[src/rtl/reg_dump_reader_pkg.sv]
// Shared definitions for the register dump reader and the trace monitor that consumes it.
package reg_dump_reader_pkg;

  localparam logic [1:0] S_IDLE = 2'd0;
  localparam logic [1:0] S_LOAD = 2'd1;
  localparam logic [1:0] S_SEND = 2'd2;

  localparam int NUM_REGS_DEF = 32;
  localparam int ADDR_W_DEF   = 5;
  localparam int DATA_W_DEF   = 32;

endpackage

[src/rtl/reg_dump_reader_if.sv]
// Valid/ready stream carrying one {index, value} register pair per transfer.
interface reg_dump_reader_if #(
  parameter int ADDR_W = 5,
  parameter int DATA_W = 32
);

  logic              valid;
  logic              ready;
  logic [ADDR_W-1:0] idx;
  logic [DATA_W-1:0] data;

  modport master (output valid, output idx, output data, input ready);
  modport slave  (input valid, input idx, input data, output ready);

endinterface

[src/rtl/reg_dump_reader.sv]
// Walks the register file through a spare combinational read port on a start pulse and
// streams every {index, value} pair out, one pair per cycle when the consumer keeps up.
//
// state  | meaning
// IDLE   | waiting for start; read address parked on rd_ptr
// LOAD   | one cycle: read address = first index, capture first pair
// SEND   | pair presented; read address prefetches out_idx+1 for the next capture
module reg_dump_reader
  import reg_dump_reader_pkg::*;
#(
  parameter int NUM_REGS = NUM_REGS_DEF,
  parameter int ADDR_W   = ADDR_W_DEF,
  parameter int DATA_W   = DATA_W_DEF,
  parameter bit SKIP_X0  = 1'b0
) (
  input  logic               clk,
  input  logic               rst_n,
  input  logic               start_i,
  output logic [ADDR_W-1:0]  rf_raddr_o,
  input  logic [DATA_W-1:0]  rf_rdata_i,
  output logic               rf_hold_o,
  output logic               busy_o,
  output logic               done_o,
  reg_dump_reader_if.master  out_if
);

  localparam logic [ADDR_W-1:0] FIRST = SKIP_X0 ? ADDR_W'(1) : ADDR_W'(0);
  localparam logic [ADDR_W-1:0] LAST  = ADDR_W'(NUM_REGS - 1);

  logic [1:0]        state_q,     state_d;
  logic [ADDR_W-1:0] rd_ptr_q,    rd_ptr_d;
  logic [ADDR_W-1:0] out_idx_q,   out_idx_d;
  logic [DATA_W-1:0] out_data_q,  out_data_d;
  logic              out_valid_q, out_valid_d;
  logic              done_q,      done_d;

  logic handshake;
  assign handshake = out_valid_q && out_if.ready;

  always_comb begin
    state_d     = state_q;
    rd_ptr_d    = rd_ptr_q;
    out_idx_d   = out_idx_q;
    out_data_d  = out_data_q;
    out_valid_d = out_valid_q;
    done_d      = 1'b0;
    rf_raddr_o  = rd_ptr_q;
    case (state_q)
      S_IDLE: begin
        // the done cycle is still IDLE, so a start there must be dropped explicitly
        if (start_i && !done_q) begin
          rd_ptr_d = FIRST;
          state_d  = S_LOAD;
        end
      end
      S_LOAD: begin
        rf_raddr_o  = rd_ptr_q;
        out_data_d  = rf_rdata_i;
        out_idx_d   = rd_ptr_q;
        out_valid_d = 1'b1;
        state_d     = S_SEND;
      end
      S_SEND: begin
        // at the last index this address wraps, but it is never captured
        rf_raddr_o = out_idx_q + ADDR_W'(1);
        if (handshake) begin
          if (out_idx_q == LAST) begin
            out_valid_d = 1'b0;
            done_d      = 1'b1;
            state_d     = S_IDLE;
          end else begin
            out_data_d = rf_rdata_i;
            out_idx_d  = out_idx_q + ADDR_W'(1);
          end
        end
      end
      default: begin
        out_valid_d = 1'b0;
        state_d     = S_IDLE;
      end
    endcase
  end

  always_ff @(posedge clk or negedge rst_n) begin
    if (!rst_n) begin
      state_q     <= S_IDLE;
      rd_ptr_q    <= '0;
      out_idx_q   <= '0;
      out_data_q  <= '0;
      out_valid_q <= 1'b0;
      done_q      <= 1'b0;
    end else begin
      state_q     <= state_d;
      rd_ptr_q    <= rd_ptr_d;
      out_idx_q   <= out_idx_d;
      out_data_q  <= out_data_d;
      out_valid_q <= out_valid_d;
      done_q      <= done_d;
    end
  end

  assign busy_o       = (state_q != S_IDLE);
  assign rf_hold_o    = (state_q != S_IDLE);
  assign done_o       = done_q;
  assign out_if.valid = out_valid_q;
  assign out_if.idx   = out_idx_q;
  assign out_if.data  = out_data_q;

endmodule

[src/flat_wrapper.sv]
// flat-port wrapper written by rule: the top's interface ports become plain ports
module reg_dump_reader_flat import reg_dump_reader_pkg::*;
#(
  parameter int NUM_REGS = NUM_REGS_DEF,
  parameter int ADDR_W   = ADDR_W_DEF,
  parameter int DATA_W   = DATA_W_DEF,
  parameter bit SKIP_X0  = 1'b0
)
  (clk, rst_n, start_i, rf_raddr_o, rf_rdata_i, rf_hold_o, busy_o, done_o, out_if_valid, out_if_idx, out_if_data, out_if_ready);
  reg_dump_reader_if #(.ADDR_W(ADDR_W), .DATA_W(DATA_W)) out_if_i ();
  input  logic clk;
  input  logic rst_n;
  input  logic start_i;
  output logic [ADDR_W-1:0] rf_raddr_o;
  input  logic [DATA_W-1:0] rf_rdata_i;
  output logic rf_hold_o;
  output logic busy_o;
  output logic done_o;
  output wire logic [$bits(out_if_i.valid)-1:0] out_if_valid;
  output wire logic [$bits(out_if_i.idx)-1:0] out_if_idx;
  output wire logic [$bits(out_if_i.data)-1:0] out_if_data;
  input wire logic [$bits(out_if_i.ready)-1:0] out_if_ready;
  assign out_if_valid = out_if_i.valid;
  assign out_if_idx = out_if_i.idx;
  assign out_if_data = out_if_i.data;
  assign out_if_i.ready = out_if_ready;
  reg_dump_reader #(.NUM_REGS(NUM_REGS), .ADDR_W(ADDR_W), .DATA_W(DATA_W), .SKIP_X0(SKIP_X0)) u_core (.clk(clk), .rst_n(rst_n), .start_i(start_i), .rf_raddr_o(rf_raddr_o), .rf_rdata_i(rf_rdata_i), .rf_hold_o(rf_hold_o), .busy_o(busy_o), .done_o(done_o), .out_if(out_if_i));
endmodule
[config.mk]
export PLATFORM = ihp-sg13g2
export DESIGN_NAME = reg_dump_reader_flat
export DESIGN_NICKNAME = d
export VERILOG_FILES = /design/src/rtl/reg_dump_reader_pkg.sv /design/src/rtl/reg_dump_reader_if.sv /design/src/rtl/reg_dump_reader.sv /design/src/flat_wrapper.sv
export SDC_FILE = /design/constraint.sdc
export NUM_CORES = 1
export LEC_CHECK = 0
export BUFFER_PORTS_ARGS = -buffer_cell sg13g2_buf_2
export CORE_ASPECT_RATIO = 0.7
export CORE_MARGIN = 24
export CORE_UTILIZATION = 45
export CTS_BUF_LIST = sg13g2_buf_4
export DETAILED_ROUTE_END_ITERATION = 8
export GPL_ROUTABILITY_DRIVEN = 1
export GPL_TIMING_DRIVEN = 0
export PLACE_DENSITY = 0.79
export SETUP_SLACK_MARGIN = 0.5
export SLEW_MARGIN = 15
export SYNTH_ARGS = -nofsm -noshare
export SYNTH_HDL_FRONTEND = slang
export SYNTH_SLANG_ARGS = --single-unit
[constraint.sdc]
create_clock -name clk -period 1.04 [get_ports clk]
set_input_delay 0.208 -clock clk [delete_from_list [all_inputs] [get_ports clk]]
set_output_delay 0.208 -clock clk [all_outputs]
set_load 0.05 [all_outputs]
==> results of run 1 <==
-- final cells by class --
| cell class | count | area [um^2] |
|---|---|---|
| timing repair buffer | 169 | 2540 |
| sequential | 41 | 2080 |
| multi-input combinational | 75 | 1090 |
| fill | 170 | 778 |
| buffer | 6 | 229 |
| clock buffer | 9 | 131 |
| inverter | 5 | 41.7 |
| clock inverter | 7 | 38.1 |
-- state kept, by name, summed over array words and instances (netlist names) --
register             count
u_core.out_if.data      32
u_core.state_q           2
u_core.out_if.idx        5
u_core.out_if.valid      1
u_core.done_o            1
-- cells by family after synthesis --
group                     Yosys count  share of synthesized area (%)
AOI/OAI and AO/OA                  11                           3.39
DFF                                41                           61.6
buffers and inverters              11                           7.34
muxes                              34                           19.1
xor gates and xnor gates            4                           1.78
and+or+nand+nor                    26                           6.84
-- cells in the mapped netlist, types with 2 or more instances --
| cell | n | area [um^2] |
|---|---|---|
| xor2_1 | 2 | 29.0 |
| mux2_2 | 3 | 59.9 |
| xnor2_1 | 2 | 29.0 |
| nand2_1 | 4 | 29.0 |
| a21o_1 | 2 | 25.4 |
| inv_1 | 5 | 27.2 |
| nor3_1 | 4 | 36.3 |
| dfrbpq_1 | 41 | 2010 |
| a22oi_1 | 2 | 21.7 |
| o21ai_1 | 4 | 36.3 |
| nor2_1 | 11 | 79.8 |
| mux2_1 | 31 | 562 |
| a21oi_1 | 3 | 27.2 |
| buf_16 | 4 | 181 |
-- per-layer routing --
metal | GRT usage [%] | vias up | wire (um)
Metal3 | 10.8 | 28 | 4090
Metal4 | 0 | 0 | 149
Metal2 | 19.4 | 820 | 5900
Metal5 | 0 | - | 0
Metal1 | - | 841 | -
-- repair_timing --
action	4_1_cts	5_1_grt
setup buffers	46	32
pin swaps	12	11
setup endpoints to repair	119	87
gates resized for setup	169	23
-- power by group through the flow --
stage | Sequential, mW | Combinational [mW] | Clock, mW
detailed placement | 3.44 | 3.49 | 0
floorplan | 4.53 | 1.45 | 0
CTS | 3.63 | 5.36 | 0.701
global placement | 3.43 | 3.42 | 0
finish | 3.65 | 5.90 | 0.706
global route | 3.70 | 6.14 | 0.768
-- worst max-delay path, stage by stage (launching register included) --
cell      delay, ns
dfrbpq_2       0.22
buf_16         0.08
buf_16         0.06
and4_1         0.15
buf_2          0.09
nand2_2        0.06
a22oi_1        0.16
buf_8          0.14
buf_16         0.08
buf_16         0.07
mux2_1         0.16
-- worst min-delay path by stage --
| stage | end | slack, ns | depth (start not counted) |
|---|---|---|---|
| final | u_core.state_q[0] | 0.14 | 3 |
| after CTS | u_core.state_q[0] | 0.13 | 3 |
| after detailed placement | u_core.state_q[0] | 0.26 | 1 |
| after global routing | u_core.state_q[0] | 0.13 | 3 |
| after global placement | u_core.state_q[0] | 0.25 | 1 |
| after floorplan | u_core.out_if.valid | 0.29 | 1 |
==> out/metrics.yaml, run 1 <==
route:
  avgRoutedWirePerCell_um: 32.5
  dr.pass1.iters: 4
  drt-initial-drc-count: 134
  vias: 1689
  antenna_left: 0
  routed_via_density: 5.41
  drc: 0
  drt-total-wl_mm: 10.1
placement:
  dp_cells: 218
  portBuffers: 81
  placed_area_um2: 4130
  gp_congestion: 0.567
  dp_slack_ns: -0.569
  place_hpwl_mm: 5.88
worst_setup_path:
  cp.required_ns: 1.15
  r2r-end: "u_core.out_if.data[19]"
  endpoint: "u_core.out_if.data[19]"
  endpoint_kind: "register"
  arrival_ns: 1.49
  reg2reg_depth: 10
  cp-start-kind: "register"
  r2r_slack_ns: -0.34
  setup.worst_path.start: "u_core.out_if.idx[0]"
  cp_max_fo: 8
  crit_type: "reg2reg"
  reg2reg_from: "u_core.out_if.idx[0]"
timing:
  setup_viol: 46
  maxSlewViolCount: 0
  setup_ws_ns: -0.344
  max_freq_mhz: 722
  fin_crit_ns: 1.38
  rsz0062_at_grt: "true"
  skew_ns: 0.00854
  slew_headroom_pct: 92.5
  tns_ns: -12.55
  worst_pin_slew_ns: 0.189
  hold-worst-slack_ns: 0.137
  fin_crit_sh_pct: 133
  hold_viol: 0
  drv_fanout: 0
power:
  netSwitchingFraction_pct: 32.2
  seqPwrFrac_pct: 35.6
  p_per_area_nw_per_um2: 1670
  power_switching_mw: 3.30
  p_clk_share_pct: 6.9
  internal_power_mw: 6.95
  p_comb_share_pct: 57.5
  ir_worst_vdd_mv: 13.3
  cellLeakagePower_nw: 143
  finalPower_mw: 10.2
logic_synthesis:
  syn_inst: 127
  synth.avg_cell_area_um2: 25.7
  yosys_warnings: 1
  syn_area_um2: 3260
  ys_seq_elements: 41
  synthFlopType: "dfrbpq_1"
  ys_seq_area_share_pct: 61.6
  syn_nets: 163
  ys_types: 23
layout:
  fin_util_pct: 88.8
  synthToLayoutAreaGrowth_pct: 88.4
  layout.nets: 343
  drive_above_1_share_pct: 61.2
  most-common-layout-cells: "buf_1 (56), buf_8 (52), buf_2 (50), dfrbpq_2 (40), mux2_1 (31)"
  final_area_um2: 6150
  diodes: 0
  layout_commonest_cell: "buf_1"
  finalNonFillerCells: 312
cts:
  htree_num_levels: 3
  clock_sinks: 41
  cts_hold_buffers: 0
  numCtsBuffers: 9
  clk_pin_slew_ns: 0.05
  cts-root-buf: "buf_4"
  clock_latency_ns: 0.23
  clockBufferDepth: 2
  cts_tree: "built"
grt:
  overflow: 0
  track_usage_pct: 7.31
  antenna_found_initial: 0
  grt_pass1_vias: 1702
  grt_pass1_wl_mm: 13.6
  grt_start_max_net_pins: 9
floorplanning:
  rows: 18
  num_io_pins: 82
  tapCellCount: 0
  die_h_um: 119
  coreArea_um2: 6920
  die_w_um: 150
  start_util_pct: 47.1
  dieArea_um2: 17900
flow_run:
  drv_cap: 0
min_path:
  min-delay-start: "start_i"
  hp-class: "in2reg"
outcome:
  violations: "negative setup slack"
  status: "complete, but fails checks"
Power figures use the tool's default switching activity.
==> inputs of run 2 (changes only) <==
--- a/config.mk
+++ b/config.mk
@@ -6,8 +6,8 @@
 export NUM_CORES = 1
 export LEC_CHECK = 0
 export BUFFER_PORTS_ARGS = -buffer_cell sg13g2_buf_2
-export CORE_ASPECT_RATIO = 0.7
-export CORE_MARGIN = 24
+export CORE_ASPECT_RATIO = 0.9
+export CORE_MARGIN = 35
 export CORE_UTILIZATION = 45
 export CTS_BUF_LIST = sg13g2_buf_4
 export DETAILED_ROUTE_END_ITERATION = 8
==> out/metrics.yaml, run 2 (synthesis gave the netlist of run 1 again) <==
cts:
  clock_sinks: 41  # unchanged
  cts-root-buf: "buf_4"
  clk_pin_slew_ns: 0.05  # about the same
  clockBufferDepth: 2  # unchanged
  htree_num_levels: 3  # unchanged
  cts_hold_buffers: 0  # unchanged
  clock_latency_ns: 0.23  # about the same
  numCtsBuffers: 9  # unchanged
  cts_tree: "built"
min_path:
  hp-class: "in2reg"
  min-delay-start: "start_i"
  hold_end: "u_core.state_q[0]"
  whs_path_depth: 3  # unchanged
route:
  drt-total-wl_mm: 9.84  # -2.9%
  dr.pass1.iters: 4  # unchanged
  avgRoutedWirePerCell_um: 33.0  # +1.6%
  vias: 1536  # -9.1%
  antenna_left: 0  # unchanged
  drc: 0  # unchanged
  routed_via_density: 5.15  # -4.8%
  drt-initial-drc-count: 65  # -51%
worst_setup_path:
  cp.required_ns: 0.83  # -0.32 ns
  cp-start-kind: "register"
  r2r_slack_ns: -0.25  # +0.09 ns
  arrival_ns: 1.10  # -0.39 ns
  reg2reg_from: "u_core.out_if.idx[0]"
  r2r-end: "u_core.out_if.data[7]"
  cp_max_fo: 4  # -4
  crit_type: "reg2out"
  endpoint_kind: "output pin"
  reg2reg_depth: 9  # -1
power:
  p_per_area_nw_per_um2: 1690  # +1.4%
  ir_worst_vdd_mv: 16.9  # +27%
  finalPower_mw: 9.93  # -3.1%
  cellLeakagePower_nw: 138  # -2.9%
outcome:
  status: "complete, but fails checks"
  violations: "negative setup slack"
layout:
  most-common-layout-cells: "buf_8 (53), buf_1 (53), buf_2 (41), dfrbpq_2 (41), mux2_1 (31)"
  regArea_um2: 2080  # about the same
  diodes: 0  # unchanged
  synthToLayoutAreaGrowth_pct: 79.9
  drive_above_1_share_pct: 60.7  # -0.48 points
  final_area_um2: 5870  # -4.5%
  layout.nets: 329  # -4.1%
  nFillCells: 181  # +6.5%
  finalNonFillerCells: 298  # -4.5%
  largest_register_ffs: 32  # unchanged
  multiInputGateArea_um2: 1090  # unchanged
grt:
  grt_pass1_wl_mm: 13.4  # -0.91%
  antenna_found_initial: 0  # unchanged
  grt_pass1_vias: 1677  # -1.5%
  track_usage_pct: 5.32  # -2.0 points
  overflow: 0  # unchanged
  grt_start_max_net_pins: 9  # unchanged
timing:
  worst_pin_slew_ns: 0.196  # +0.00760 ns
  hold_viol: 0  # unchanged
  maxSlewViolCount: 0  # unchanged
  max_freq_mhz: 764  # +5.7%
  slew_headroom_pct: 92.2  # -0.30 points
  rsz0062_at_grt: "true"
  setup_ws_ns: -0.270  # +0.0746 ns
  fin_crit_sh_pct: 126  # -7.2 points
  drv_fanout: 0  # unchanged
  setup_viol: 42  # -8.7%
  fin_crit_ns: 1.31  # -0.0746 ns
  skew_ns: 0.00572  # -0.00282 ns
placement:
  portBuffers: 81  # unchanged
  dp_cells: 219  # +0.46%
  place_hpwl_mm: 6.56  # +12%
  placed_area_um2: 4140  # +0.18%
  gp_congestion: 0.563  # -0.71%
floorplanning:
  coreArea_um2: 6750  # -2.5%
  die_w_um: 160  # +6.7%
  start_util_pct: 48.3  # +1.2 points
  die_h_um: 151  # +26%
  num_io_pins: 82  # unchanged
  rows: 20  # +2
  dieArea_um2: 24100  # +35%
  tapCellCount: 0  # unchanged
flow_run:
  drv_cap: 0  # unchanged
-- run 2: repair_timing --
| action | in CTS | in global routing |
|---|---|---|
| pin swaps | 11 | 11 |
| setup endpoints to repair | 124 | 104 |
| resized for setup | 167 | 12 |
| cloned | 0 | 0 |
| setup buffers | 44 | 19 |
-- run 2: worst max path at each step --
stage / start / end / slack [ns] / cells after the start
after floorplan: u_core.out_if.idx[0] / u_core.out_if.data[10] / -0.16 / 7
after global routing: u_core.out_if.idx[0] / rf_raddr_o[4] / -0.35 / 7
after detailed placement: u_core.out_if.idx[0] / u_core.out_if.data[2] / -0.55 / 9
final: u_core.out_if.idx[0] / rf_raddr_o[4] / -0.27 / 7
after CTS: u_core.out_if.idx[0] / rf_raddr_o[4] / -0.24 / 7
after global placement: u_core.out_if.idx[0] / u_core.out_if.data[7] / -0.13 / 7
-- run 2: report_power, final --
group          switching [mW]  internal, mW  total, mW
Combinational            2.42          3.13       5.55
Sequential              0.397          3.26       3.66
Clock                   0.379         0.338      0.717
Total                    3.19          6.73       9.93
-- run 2: cell type report --
| class | instances | share of cell area [%] |
|---|---|---|
| timing repair buffer | 155 | 38.5 |
| multi-input combinational | 75 | 18.5 |
| inverter | 5 | 0.711 |
| clock buffer | 9 | 2.23 |
| sequential | 41 | 35.5 |
| clock inverter | 7 | 0.649 |
| buffer | 6 | 3.89 |
-- run 2: critical path, stage by stage, from the launching register on --
cell and delay [ns]:
dfrbpq_2 0.22, buf_16 0.08, buf_16 0.06, and4_1 0.18, buf_1 0.10, xnor2_1 0.07
nor2_2 0.07, buf_8 0.10
-- run 2: routing by layer --
layer	routed length (um)	track usage, %	up-vias
Metal1	-	-	808
Metal2	5300	12.6	695
Metal3	4430	9.14	31
Metal4	107	0	2
Metal5	1	0	-
-- run 2: metrics by stage --
step	TNS (ns)	hold WS (ns)	utilization [%]	worst slack [ns]
6_report	-8.42	0.138	87.0	-0.270
5_1_grt	-11.01	0.123	87.0	-0.354
4_1_cts	-6.83	0.124	83.7	-0.239
3_5_place_dp	-16.18	0.259	61.3	-0.554
3_3_place_gp	-3.96	0.252	60.2	-0.132
2_1_floorplan	-5.10	0.289	-	-0.156
